<file path="src/rtl/fan_pwm_gen.sv">
// rtl/fan_pwm_gen.sv - fixed-period fan PWM generator with per-period duty ramp
//
// Purpose: turns an enable plus a 2-bit speed level into a PWM drive whose
// duty only changes at period boundaries. With FAN_PWM_SOFTSTART_EN defined,
// the duty walks toward its target by STEP per period (soft start/stop).
// Without it, the duty jumps straight to the target at each boundary.
//
// Ports:
//   clk_in       PWM tick clock
//   rst_n        asynchronous active-low reset
//   en           fan enable; low forces a zero target
//   speed_level  0 off, 1/2/3 select L1/L2/L3_DUTY
//   pwm_out      registered PWM drive, high for cur_duty cycles per period
//   period_start one-cycle pulse in the first cycle of each period
//   cur_duty     duty currently applied
//   fan_state    0 OFF, 1 RAMP_UP, 2 RUN, 3 RAMP_DOWN
//
// Configuration macro: FAN_PWM_SOFTSTART_EN

module fan_pwm_gen #(
  parameter int unsigned PERIOD  = 20,
  parameter int unsigned STEP    = 5,
  parameter int unsigned L1_DUTY = 5,
  parameter int unsigned L2_DUTY = 10,
  parameter int unsigned L3_DUTY = 20,
  parameter int unsigned DUTY_W  = 5
) (
  input  logic              clk_in,
  input  logic              rst_n,
  input  logic              en,
  input  logic [1:0]        speed_level,
  output logic              pwm_out,
  output logic              period_start,
  output logic [DUTY_W-1:0] cur_duty,
  output logic [1:0]        fan_state
);

  typedef enum logic [1:0] {
    ST_OFF       = 2'd0,
    ST_RAMP_UP   = 2'd1,
    ST_RUN       = 2'd2,
    ST_RAMP_DOWN = 2'd3
  } state_e;

  localparam int unsigned       W1       = DUTY_W + 1;
  localparam logic [DUTY_W-1:0] CNT_LAST = DUTY_W'(PERIOD - 1);

`ifdef FAN_PWM_SOFTSTART_EN
  localparam logic [W1-1:0] STEP_V = W1'(STEP);
`else
  // An all-ones step is never smaller than the gap to target, so every
  // boundary lands directly on the target and the ramp states never occur.
  localparam logic [W1-1:0] STEP_V = W1'(STEP) | {W1{1'b1}};
`endif

  logic [DUTY_W-1:0] cnt_q, cnt_d;
  logic [DUTY_W-1:0] duty_q, duty_d;
  logic [DUTY_W-1:0] target;
  logic [W1-1:0]     duty_ext, target_ext, gap;
  logic              pwm_q, pwm_d;
  logic              ps_q, ps_d;
  logic              boundary;
  state_e            state_q, state_d;

  always_comb begin
    target = '0;
    if (en) begin
      case (speed_level)
        2'd1:    target = DUTY_W'(L1_DUTY);
        2'd2:    target = DUTY_W'(L2_DUTY);
        2'd3:    target = DUTY_W'(L3_DUTY);
        default: target = '0;
      endcase
    end
  end

  always_comb begin
    boundary = (cnt_q == CNT_LAST);
    cnt_d    = boundary ? '0 : cnt_q + DUTY_W'(1);
  end

  // Stepping works on the gap to target, so the result saturates at target
  // from either side and can neither overflow nor underflow.
  always_comb begin
    duty_ext   = {1'b0, duty_q};
    target_ext = {1'b0, target};
    gap        = '0;
    duty_d     = duty_q;
    if (boundary) begin
      if (target_ext > duty_ext) begin
        gap    = target_ext - duty_ext;
        duty_d = (gap > STEP_V) ? DUTY_W'(duty_ext + STEP_V) : target;
      end else if (target_ext < duty_ext) begin
        gap    = duty_ext - target_ext;
        duty_d = (gap > STEP_V) ? DUTY_W'(duty_ext - STEP_V) : target;
      end
    end
  end

  always_comb begin
    state_d = state_q;
    if (boundary) begin
      if (duty_d == target) begin
        state_d = (target == '0) ? ST_OFF : ST_RUN;
      end else if (duty_d < target) begin
        state_d = ST_RAMP_UP;
      end else begin
        state_d = ST_RAMP_DOWN;
      end
    end
  end

  // Loading pwm from next-state values keeps the output aligned with the
  // counter and lets a new duty take effect on the same boundary edge.
  always_comb begin
    pwm_d = (cnt_d < duty_d);
    ps_d  = boundary;
  end

  always_ff @(posedge clk_in or negedge rst_n) begin
    if (!rst_n) begin
      cnt_q   <= '0;
      duty_q  <= '0;
      state_q <= ST_OFF;
      pwm_q   <= 1'b0;
      ps_q    <= 1'b0;
    end else begin
      cnt_q   <= cnt_d;
      duty_q  <= duty_d;
      state_q <= state_d;
      pwm_q   <= pwm_d;
      ps_q    <= ps_d;
    end
  end

  // The reset term keeps every output low during reset even though the
  // flops already clear asynchronously.
  assign pwm_out      = pwm_q & rst_n;
  assign period_start = ps_q & rst_n;
  assign cur_duty     = duty_q;
  assign fan_state    = state_q;

endmodule

</file>
<file path="config.mk">
export PLATFORM = asap7
export DESIGN_NAME = fan_pwm_gen
export DESIGN_NICKNAME = d
export VERILOG_FILES = /design/src/rtl/fan_pwm_gen.sv
export SDC_FILE = /design/constraint.sdc
export NUM_CORES = 1
export LEC_CHECK = 0
export BUFFER_PORTS_ARGS = -buffer_cell BUFx4_ASAP7_75t_R
export CORE_MARGIN = 1
export CORE_UTILIZATION = 50
export CORNER = BC
export DETAILED_ROUTE_END_ITERATION = 10
export GPL_ROUTABILITY_DRIVEN = 0
export PLACE_DENSITY = 0.74
export SYNTH_ARGS = -nofsm -noshare
export SYNTH_HDL_FRONTEND = slang
export SYNTH_SLANG_ARGS = --single-unit
</file>
<file path="constraint.sdc">
# times in ps, capacitances in fF
create_clock -name clk_in -period 649 [get_ports clk_in]
set_clock_uncertainty 10 [all_clocks]
set_input_delay 64.9 -clock clk_in [delete_from_list [all_inputs] [get_ports clk_in]]
set_output_delay 64.9 -clock clk_in [all_outputs]
set_load 0.5 [all_outputs]
</file>
==> results of run 1 <==
where the power goes:
group          switching [mW]  total (mW)  internal, mW
Sequential           0.000355      0.0223        0.0220
Clock                  0.0105      0.0236        0.0131
Combinational         0.00331     0.00665       0.00333
Total                  0.0142      0.0526        0.0384
layer usage:
metal	vias to the layer above	GRT usage (%)	wire length, um
M1	269	-	-
M5	0	3.38	9
M6	0	0	0
M4	11	1.60	16
M3	51	11.2	85
M2	404	10.9	62
M7	-	0	0
stage by stage:
stage	hold slack (ps)	util, %	setup WS (ps)	instances	instance area (um2)
finish	23.8	68.5	403	131	13.3
global route	23.0	68.5	398	131	13.3
CTS	24.3	68.5	404	131	13.3
detailed placement	35.9	66.5	406	127	12.9
global placement	35.5	66.5	408	127	12.9
floorplan	32.2	-	433	84	10.9
Yosys cell counts, types with 2 or more instances:
cell type	instances	area share [%]
AND2x2	5	4.2
AO21x1	3	2.5
DFFASRHQNx1	14	51
OR3x1	3	2.5
OA211x2	2	2.3
AND3x1	3	2.5
INVx1	18	7.6
BUFx6f	2	2.8
OR2x2	2	1.7
AND4x2	2	2.3
kinds of logic (layout without fill, tap and decap cells):
kind of cell	after synthesis	in the layout	synth area share (%)
simple gates	21	21	19.2
buf+inv	21	36	11.8
other cells	1	14	0.423
compound gates	12	12	14.1
xor+xnor	2	2	3.10
flops	14	14	51.3
critical path, delay by kind of cell (launching register included):
kind / cells / cell delay [ps]
AOI/OAI and AO/OA: 3 / 52
DFF: 1 / 63
buffers and inverters: 1 / 13
and+or+nand+nor: 2 / 93
registers in the layout, summed over array words and instances, names as in the netlist:
| register | count |
|---|---|
| cnt_q | 5 |
| ps_q | 1 |
| fan_state | 2 |
| pwm_q | 1 |
| cur_duty | 5 |
worst paths after layout:
path	endpoint	startpoint	cells past startpoint	slack, ps
max	pwm_q	cnt_q[1]	6	403
min	fan_state[0]	rst_n	1	24
max reg2reg	pwm_q	cnt_q[1]	6	403
min reg2reg	cnt_q[0]	cnt_q[0]	0	33
max in group asynchronous	cnt_q[4]	rst_n	1	592
min in group clk_in	cnt_q[0]	cnt_q[0]	0	33
area by class of cell:
type | instances | area share (%)
flip-flops and latches | 14 | 40.0
multi-input cells | 35 | 28.4
repair buffers | 13 | 10.0
inverters | 19 | 7.03
well taps | 32 | 7.03
tie cells | 14 | 4.62
clock buffers | 4 | 2.97
==> flow_summary_export.csv, run 1 <==
group,metric,value,unit
die,die_x,6.55,um
synthesis,yosys_warnings,1,
drt,routed_via_density,5.61,
placement,port_buffers,13,
clock_tree,cts_tree,"built",
global_route,grt_pass1_wl,288,um
clock_tree,cts_sinks,14,
sta,tns,0,ps
worst_setup_path,slowest_stage,"OR5x1",
sta,timing_hold_violations_final,0,
sta,report.final.slew_viol_count,0,
clock_tree,cts_root_buf,"BUFx2",
global_route,grt_max_degree,17,
pwr,power.leakage,6.51,nW
final_layout,nFillCells,105,
die,die_h,6.55,um
drt,drtPass1Iterations,2,
synthesis,synth_ff_type,"DFFASRHQNx1",
worst_setup_path,cp-end-kind,"register",
die,start_util,53.4,%
pwr,p_per_area,3960,mW/mm2
die,rows,16,
drt,wl_per_cell,1.32,um
sta,fin_crit_sh,37.9,%
worst_setup_path,cp.required,659,ps
worst_setup_path,path_class,"register to register",
worst_setup_path,cp_max_fo,9,
worst_setup_path,slowest_delay,65,ps
die,die_area,42.9,um2
synthesis,syn_area,10.3,um2
sta,rsz0062_at_grt,"false",
global_route,gr-usage-all-layers,5.52,%
synthesis,synthCells,71,
final_layout,drive_above_1_share,37.4,%
pwr,finalPower,52.6,uW
global_route,grt-ovfl-total,0,
clock_tree,cts_setup_buffers,0,
final_layout,multi_input_area,3.76,um2
sta,setup_viol,0,
final_layout,final_common_cell,"INVx1",
sta,fmax,4060,MHz
sta,maxSlewHeadroom,76.4,%
worst_setup_path,cp_cell_sequence,"OR5x1 > INVx8 > AND4x1 > AO21x2 > AO222x2 > AO22x2",
clock_tree,max-clock-path-buffers,2,
job,maxCapViolCount,0,
worst_setup_path,arrival,256,ps
hold_path,hold_path_class,"input pin to asynchronous set/reset pin",
final_layout,syn2layout_area_growth,28.4,%
synthesis,yosys.cell_types.count,27,
clock_tree,clk_pin_slew,19,ps
placement,dp.final_hpwl,130,um
drt,ant_nets,0,
run_status,status,"complete, no violations",
final_layout,nets,105,
global_route,grt_pass1_vias,674,
worst_setup_path,startpoint_type,"register",
die,core_area,19.4,um2
synthesis,yosysSeqAreaShare,51.3,%
drt,via_count,735,
sta,finalCriticalPeriod,246,ps
drt,wirelength,173,um
drt,drc,0,
clock_tree,numCtsBuffers,3,
final_layout,antenna_cells,0,
synthesis,synth_area_per_cell,0.146,um2
synthesis,async_reset_ff_share,100,%
drt,drt_iter0_markers,6,
pwr,ir_drop,1.09,mV
synthesis,ys_ff_latch,14,
clock_tree,clk_latency,31,ps
sta,worstMarginPinSlew,75.5,ps
clock_tree,holdBufCountCts,0,
final_layout,mostFrequentLayoutCells,"INVx1, DFFASRHQNx1, TIEHIx1",
die,num_io_pins,14,
clock_tree,ctsHtreeMaxLevel,1,
final_layout,seq_area,5.31,um2
clock_tree,post_cts_resize_count,0,
Note: power is estimated with default switching activity, not from simulation.
==> run 2: changes to the inputs <==
Clock period 649 ps to 240 ps, I/O delays scaled along.
==> run 2 against run 1 <==
  * Combinational power increased to 2.8 times the previous value
  * Non-clock buffer count increased by 6
  * First-iteration DRC count unchanged
  * Clock-buffer cell count decreased by 1
  * Sequential cell count unchanged
  * Clock power increased by 81%
  * Die area unchanged
  * Via count decreased by 6.3%
  * Critical path type unchanged
  * Critical endpoint unchanged
  * Largest cell class unchanged
  * Highest routed layer unchanged
==> flow_summary_export.csv, run 2 (synthesis results as in run 1) <==
group,metric,value,unit
worst_setup_path,cp.required,249,ps
final_layout,antenna_cells,0,
clock_tree,max-clock-path-buffers,2,
pwr,ir_drop,2.69,mV
die,rows,16,
die,start_util,53.4,%
sta,rsz0062_at_grt,"false",
clock_tree,post_cts_resize_count,0,
sta,maxSlewHeadroom,82.2,%
pwr,p_per_area,8950,mW/mm2
drt,wl_per_cell,1.24,um
final_layout,multi_input_area,3.76,um2
sta,report.final.slew_viol_count,0,
final_layout,final_cells,136,
clock_tree,clk_pin_slew,17,ps
die,die_x,6.55,um
final_layout,nets,111,
clock_tree,cts_sinks,14,
drt,wirelength,169,um
die,die_h,6.55,um
sta,setup_viol,0,
global_route,grt_max_degree,15,
final_layout,final_cell_area,13.6,um2
clock_tree,ctsHtreeMaxLevel,1,
worst_setup_path,cp-end-kind,"register",
sta,fmax,4320,MHz
sta,fin_crit_sh,96.5,%
placement,place_inst,131,
sta,timing_hold_violations_final,0,
drt,drt_iter0_markers,6,
drt,drc,0,
placement,pre_cts_slack,10.2,ps
global_route,gr-usage-all-layers,5.71,%
clock_tree,cts_root_buf,"BUFx2",
placement,dp.final_hpwl,141,um
final_layout,nFillCells,102,
sta,tns,0,ps
die,die_area,42.9,um2
pwr,finalPower,122,uW
die,num_io_pins,14,
worst_setup_path,path_class,"register to register",
worst_setup_path,cp_max_fo,6,
die,core_area,19.4,um2
pwr,power.leakage,6.97,nW
final_layout,fin_util,70.2,%
placement,postPlaceCellArea,13.2,um2
sta,worstMarginPinSlew,57.0,ps
job,maxCapViolCount,0,
worst_setup_path,startpoint_type,"register",
final_layout,syn2layout_area_growth,31.5,%
global_route,grt-ovfl-total,0,
final_layout,seq_area,5.31,um2
drt,drtPass1Iterations,3,
final_layout,drive_above_1_share,40.4,%
sta,hold_ws,13.6,ps
worst_setup_path,arrival,241,ps
clock_tree,cts_tree,"built",
clock_tree,clk_latency,30,ps
global_route,grt_pass1_wl,298,um
placement,port_buffers,13,
global_route,grt_pass1_vias,699,
clock_tree,numCtsBuffers,3,
drt,routed_via_density,5.07,
drt,via_count,689,
sta,finalCriticalPeriod,232,ps
sta,setup_ws,8.32,ps
final_layout,final_common_cell,"INVx1",
hold_path,hold_path_class,"input pin to register",
final_layout,mostFrequentLayoutCells,"INVx1, DFFASRHQNx1, TIEHIx1",
drt,ant_nets,0,
run_status,status,"complete, no violations",
[run 2: path summary, 6_finish.rpt]
path | to | slack [ps] | cells past startpoint | from
max | pwm_q | 8 | 7 | cnt_q[2]
min | cur_duty[2] | 14 | 3 | speed_level[0]
max reg2reg | pwm_q | 8 | 7 | cnt_q[2]
min reg2reg | fan_state[0] | 38 | 2 | fan_state[0]
max in group asynchronous | cnt_q[3] | 194 | 3 | rst_n
min in group asynchronous | fan_state[0] | 15 | 3 | rst_n
[run 2: area by class of cell]
cell class	count	area share, %
Tap cell	32	6.87
Inverter	19	6.87
Tie cell	14	4.51
Sequential cell	14	39.1
Timing Repair Buffer	19	13.4
Multi-Input combinational cell	35	27.7
Clock buffer	3	1.61
[run 2: worst max-delay path: stages, from the launching register on]
cell         delay (ps)
DFFASRHQNx1          47
INVx1                13
OR5x1                57
INVx8                11
AND4x1               28
AO21x2               17
AO222x2              20
AO22x2               15
[run 2: power breakdown]
part	switching, mW	total [mW]	internal, mW
logic	0.00892	0.0185	0.00954
registers	0.000945	0.0605	0.0595
clock network	0.0256	0.0426	0.0170
total	0.0355	0.122	0.0860
[run 2: per-layer routing]
metal  routed length, um  vias to the layer above  GRT usage (%)
M1                     -                      280              -
M2                    59                      354           11.3
M3                    79                       43           11.2
M4                    18                       12           2.10
M5                    12                        0           3.48
M6                     0                        0              0
M7                     0                        -              0
[run 2: what timing repair did]
item                      4_1_cts  5_1_grt
hold endpoints to repair       14        0
setup buffers                   0        0
hold buffers                    2        0
==> run 3: changes to the inputs <==
Settings changed: CORE_ASPECT_RATIO set to 2, CORE_UTILIZATION 50 to 30, PLACE_DENSITY 0.74 to unset.
==> run 3 against run 2 <==
  * Maximum frequency about the same
  * Sequential cell count unchanged
  * Power up 1.2%
  * Highest routed layer unchanged
  * Die area up 48%
  * Global-route usage down 1.1 points
  * Largest power group unchanged
==> flow_summary_export.csv, run 3 (synthesis results as in run 1) <==
group,metric,value,unit
drt,m4_length,9,um
sta,fmax,4310,MHz
hold_path,whs_path_depth,3,
clock_tree,cts_sinks,14,
die,die_area,63.3,um2
global_route,grt-ovfl-total,0,
clock_tree,max-clock-path-buffers,2,
final_layout,mostFrequentLayoutCells,"INVx1, DFFASRHQNx1, TIEHIx1",
final_layout,nets,111,
sta,rsz0062_at_grt,"false",
die,core_area,33.2,um2
worst_setup_path,r2r_slack,8,ps
drt,drc,0,
final_layout,syn2layout_area_growth,39.4,%
sta,fin_crit_sh,96.6,%
drt,drt_iter0_markers,3,
die,num_io_pins,14,
drt,drtPass1Iterations,3,
worst_setup_path,worstReg2RegStart,"cnt_q[2]",
sta,worstMarginPinSlew,59.2,ps
run_status,status,"complete, no violations",
drt,ant_nets,0,
die,rows,30,
placement,dp.final_hpwl,172,um
worst_setup_path,path_class,"register to register",
clock_tree,cts_tree,"built",
final_layout,fin_util,43.3,%
hold_path,hold_path_end,"cur_duty[2]",
hold_path,hold_start,"speed_level[0]",
hold_path,hold_path_class,"input pin to register",
drt,top_layer,"M5",
drt,wl_per_cell,1.29,um
drt,routed_via_density,4.33,
pwr,ir_drop,1.13,mV
drt,wl_m3,138,um
clock_tree,cts_root_buf,"BUFx2",
clock_tree,clk_latency,31,ps
drt,wl_m2,52,um
worst_setup_path,cp-end-kind,"register",
die,die_h,10.3,um
final_layout,drive_above_1_share,40.4,%
worst_setup_path,startpoint_type,"register",
global_route,grt_max_degree,15,
sta,finalCriticalPeriod,232,ps
die,start_util,31.1,%
sta,tns,0,ps
global_route,gr-usage-all-layers,4.65,%
sta,setup_viol,0,
drt,via_count,710,
placement,port_buffers,13,
job,maxCapViolCount,0,
placement,pre_cts_slack,10.3,ps
worst_setup_path,cp.required,249,ps
worst_setup_path,r2r_cells,7,
sta,timing_hold_violations_final,0,
sta,report.final.slew_viol_count,0,
final_layout,antenna_cells,0,
die,die_x,6.15,um
pwr,p_per_area,8540,mW/mm2
worst_setup_path,arrival,241,ps
sta,setup_ws,8.21,ps
clock_tree,numCtsBuffers,3,
clock_tree,ctsHtreeMaxLevel,1,
clock_tree,cts_setup_buffers,0,
sta,maxSlewHeadroom,81.5,%
pwr,finalPower,123,uW
global_route,grt_pass1_vias,769,
worst_setup_path,cp_max_fo,6,
global_route,grt_pass1_wl,349,um
final_layout,final_common_cell,"INVx1",
pwr,power.leakage,6.97,nW
drt,wirelength,211,um
worst_setup_path,r2r_end,"pwm_q",
clock_tree,clk_pin_slew,17,ps
run 3: cell counts in the layout (fill, tap and decap cells not counted):
No cell type changed its count.
run 3: worst max path at each step:
stage                         from  endpoint  slack [ps]  cells after the start
after detailed placement  cnt_q[2]     pwm_q          10                      7
after global placement    cnt_q[2]     pwm_q          12                      6
after global routing      cnt_q[2]     pwm_q           2                      7
final                     cnt_q[2]     pwm_q           8                      7
after floorplan           cnt_q[3]     pwm_q          24                      8
after CTS                 cnt_q[2]     pwm_q           9                      7
run 3: repair_timing:
action,4_1_cts,5_1_grt
hold endpoints to repair,14,0
resized for setup,0,0
hold buffers,2,0
run 3: worst max-delay path: stages (launching register included):
cell	delay, ps
DFFASRHQNx1	47
INVx1	13
OR5x1	57
INVx8	12
AND4x1	28
AO21x2	17
AO222x2	20
AO22x2	15
run 3: final cells by class:
cell class	count	area, um2
Sequential cell	14	5.31
Tie cell	14	0.612
Inverter	19	0.933
Clock buffer	3	0.219
Multi-Input combinational cell	35	3.76
Timing Repair Buffer	19	1.82
Fill cell	185	18.8
Tap cell	60	1.75
run 3: metal layers:
layer / up-vias / track usage [%]
M7: - / 0
M6: 0 / 0
M3: 27 / 11.7
M2: 389 / 6.16
M5: 0 / 2.58
M1: 280 / -
M4: 14 / 1.34
run 3: stage by stage:
stage               area, um2  instances  hold slack, ps
global placement         14.0        159            23.2
global route             14.4        164            13.1
detailed placement       14.0        159            23.3
CTS                      14.4        164            13.4
floorplan                10.9         84           -2.90
finish                   14.4        164            14.2
run 3: where the power goes:
group          total, mW  switching [mW]  internal, mW  leakage (nW)
Sequential        0.0605        0.000966        0.0595          1.53
Clock             0.0438          0.0268        0.0170         0.130
Combinational     0.0188         0.00929       0.00955          5.31
Total              0.123          0.0370        0.0860          6.97
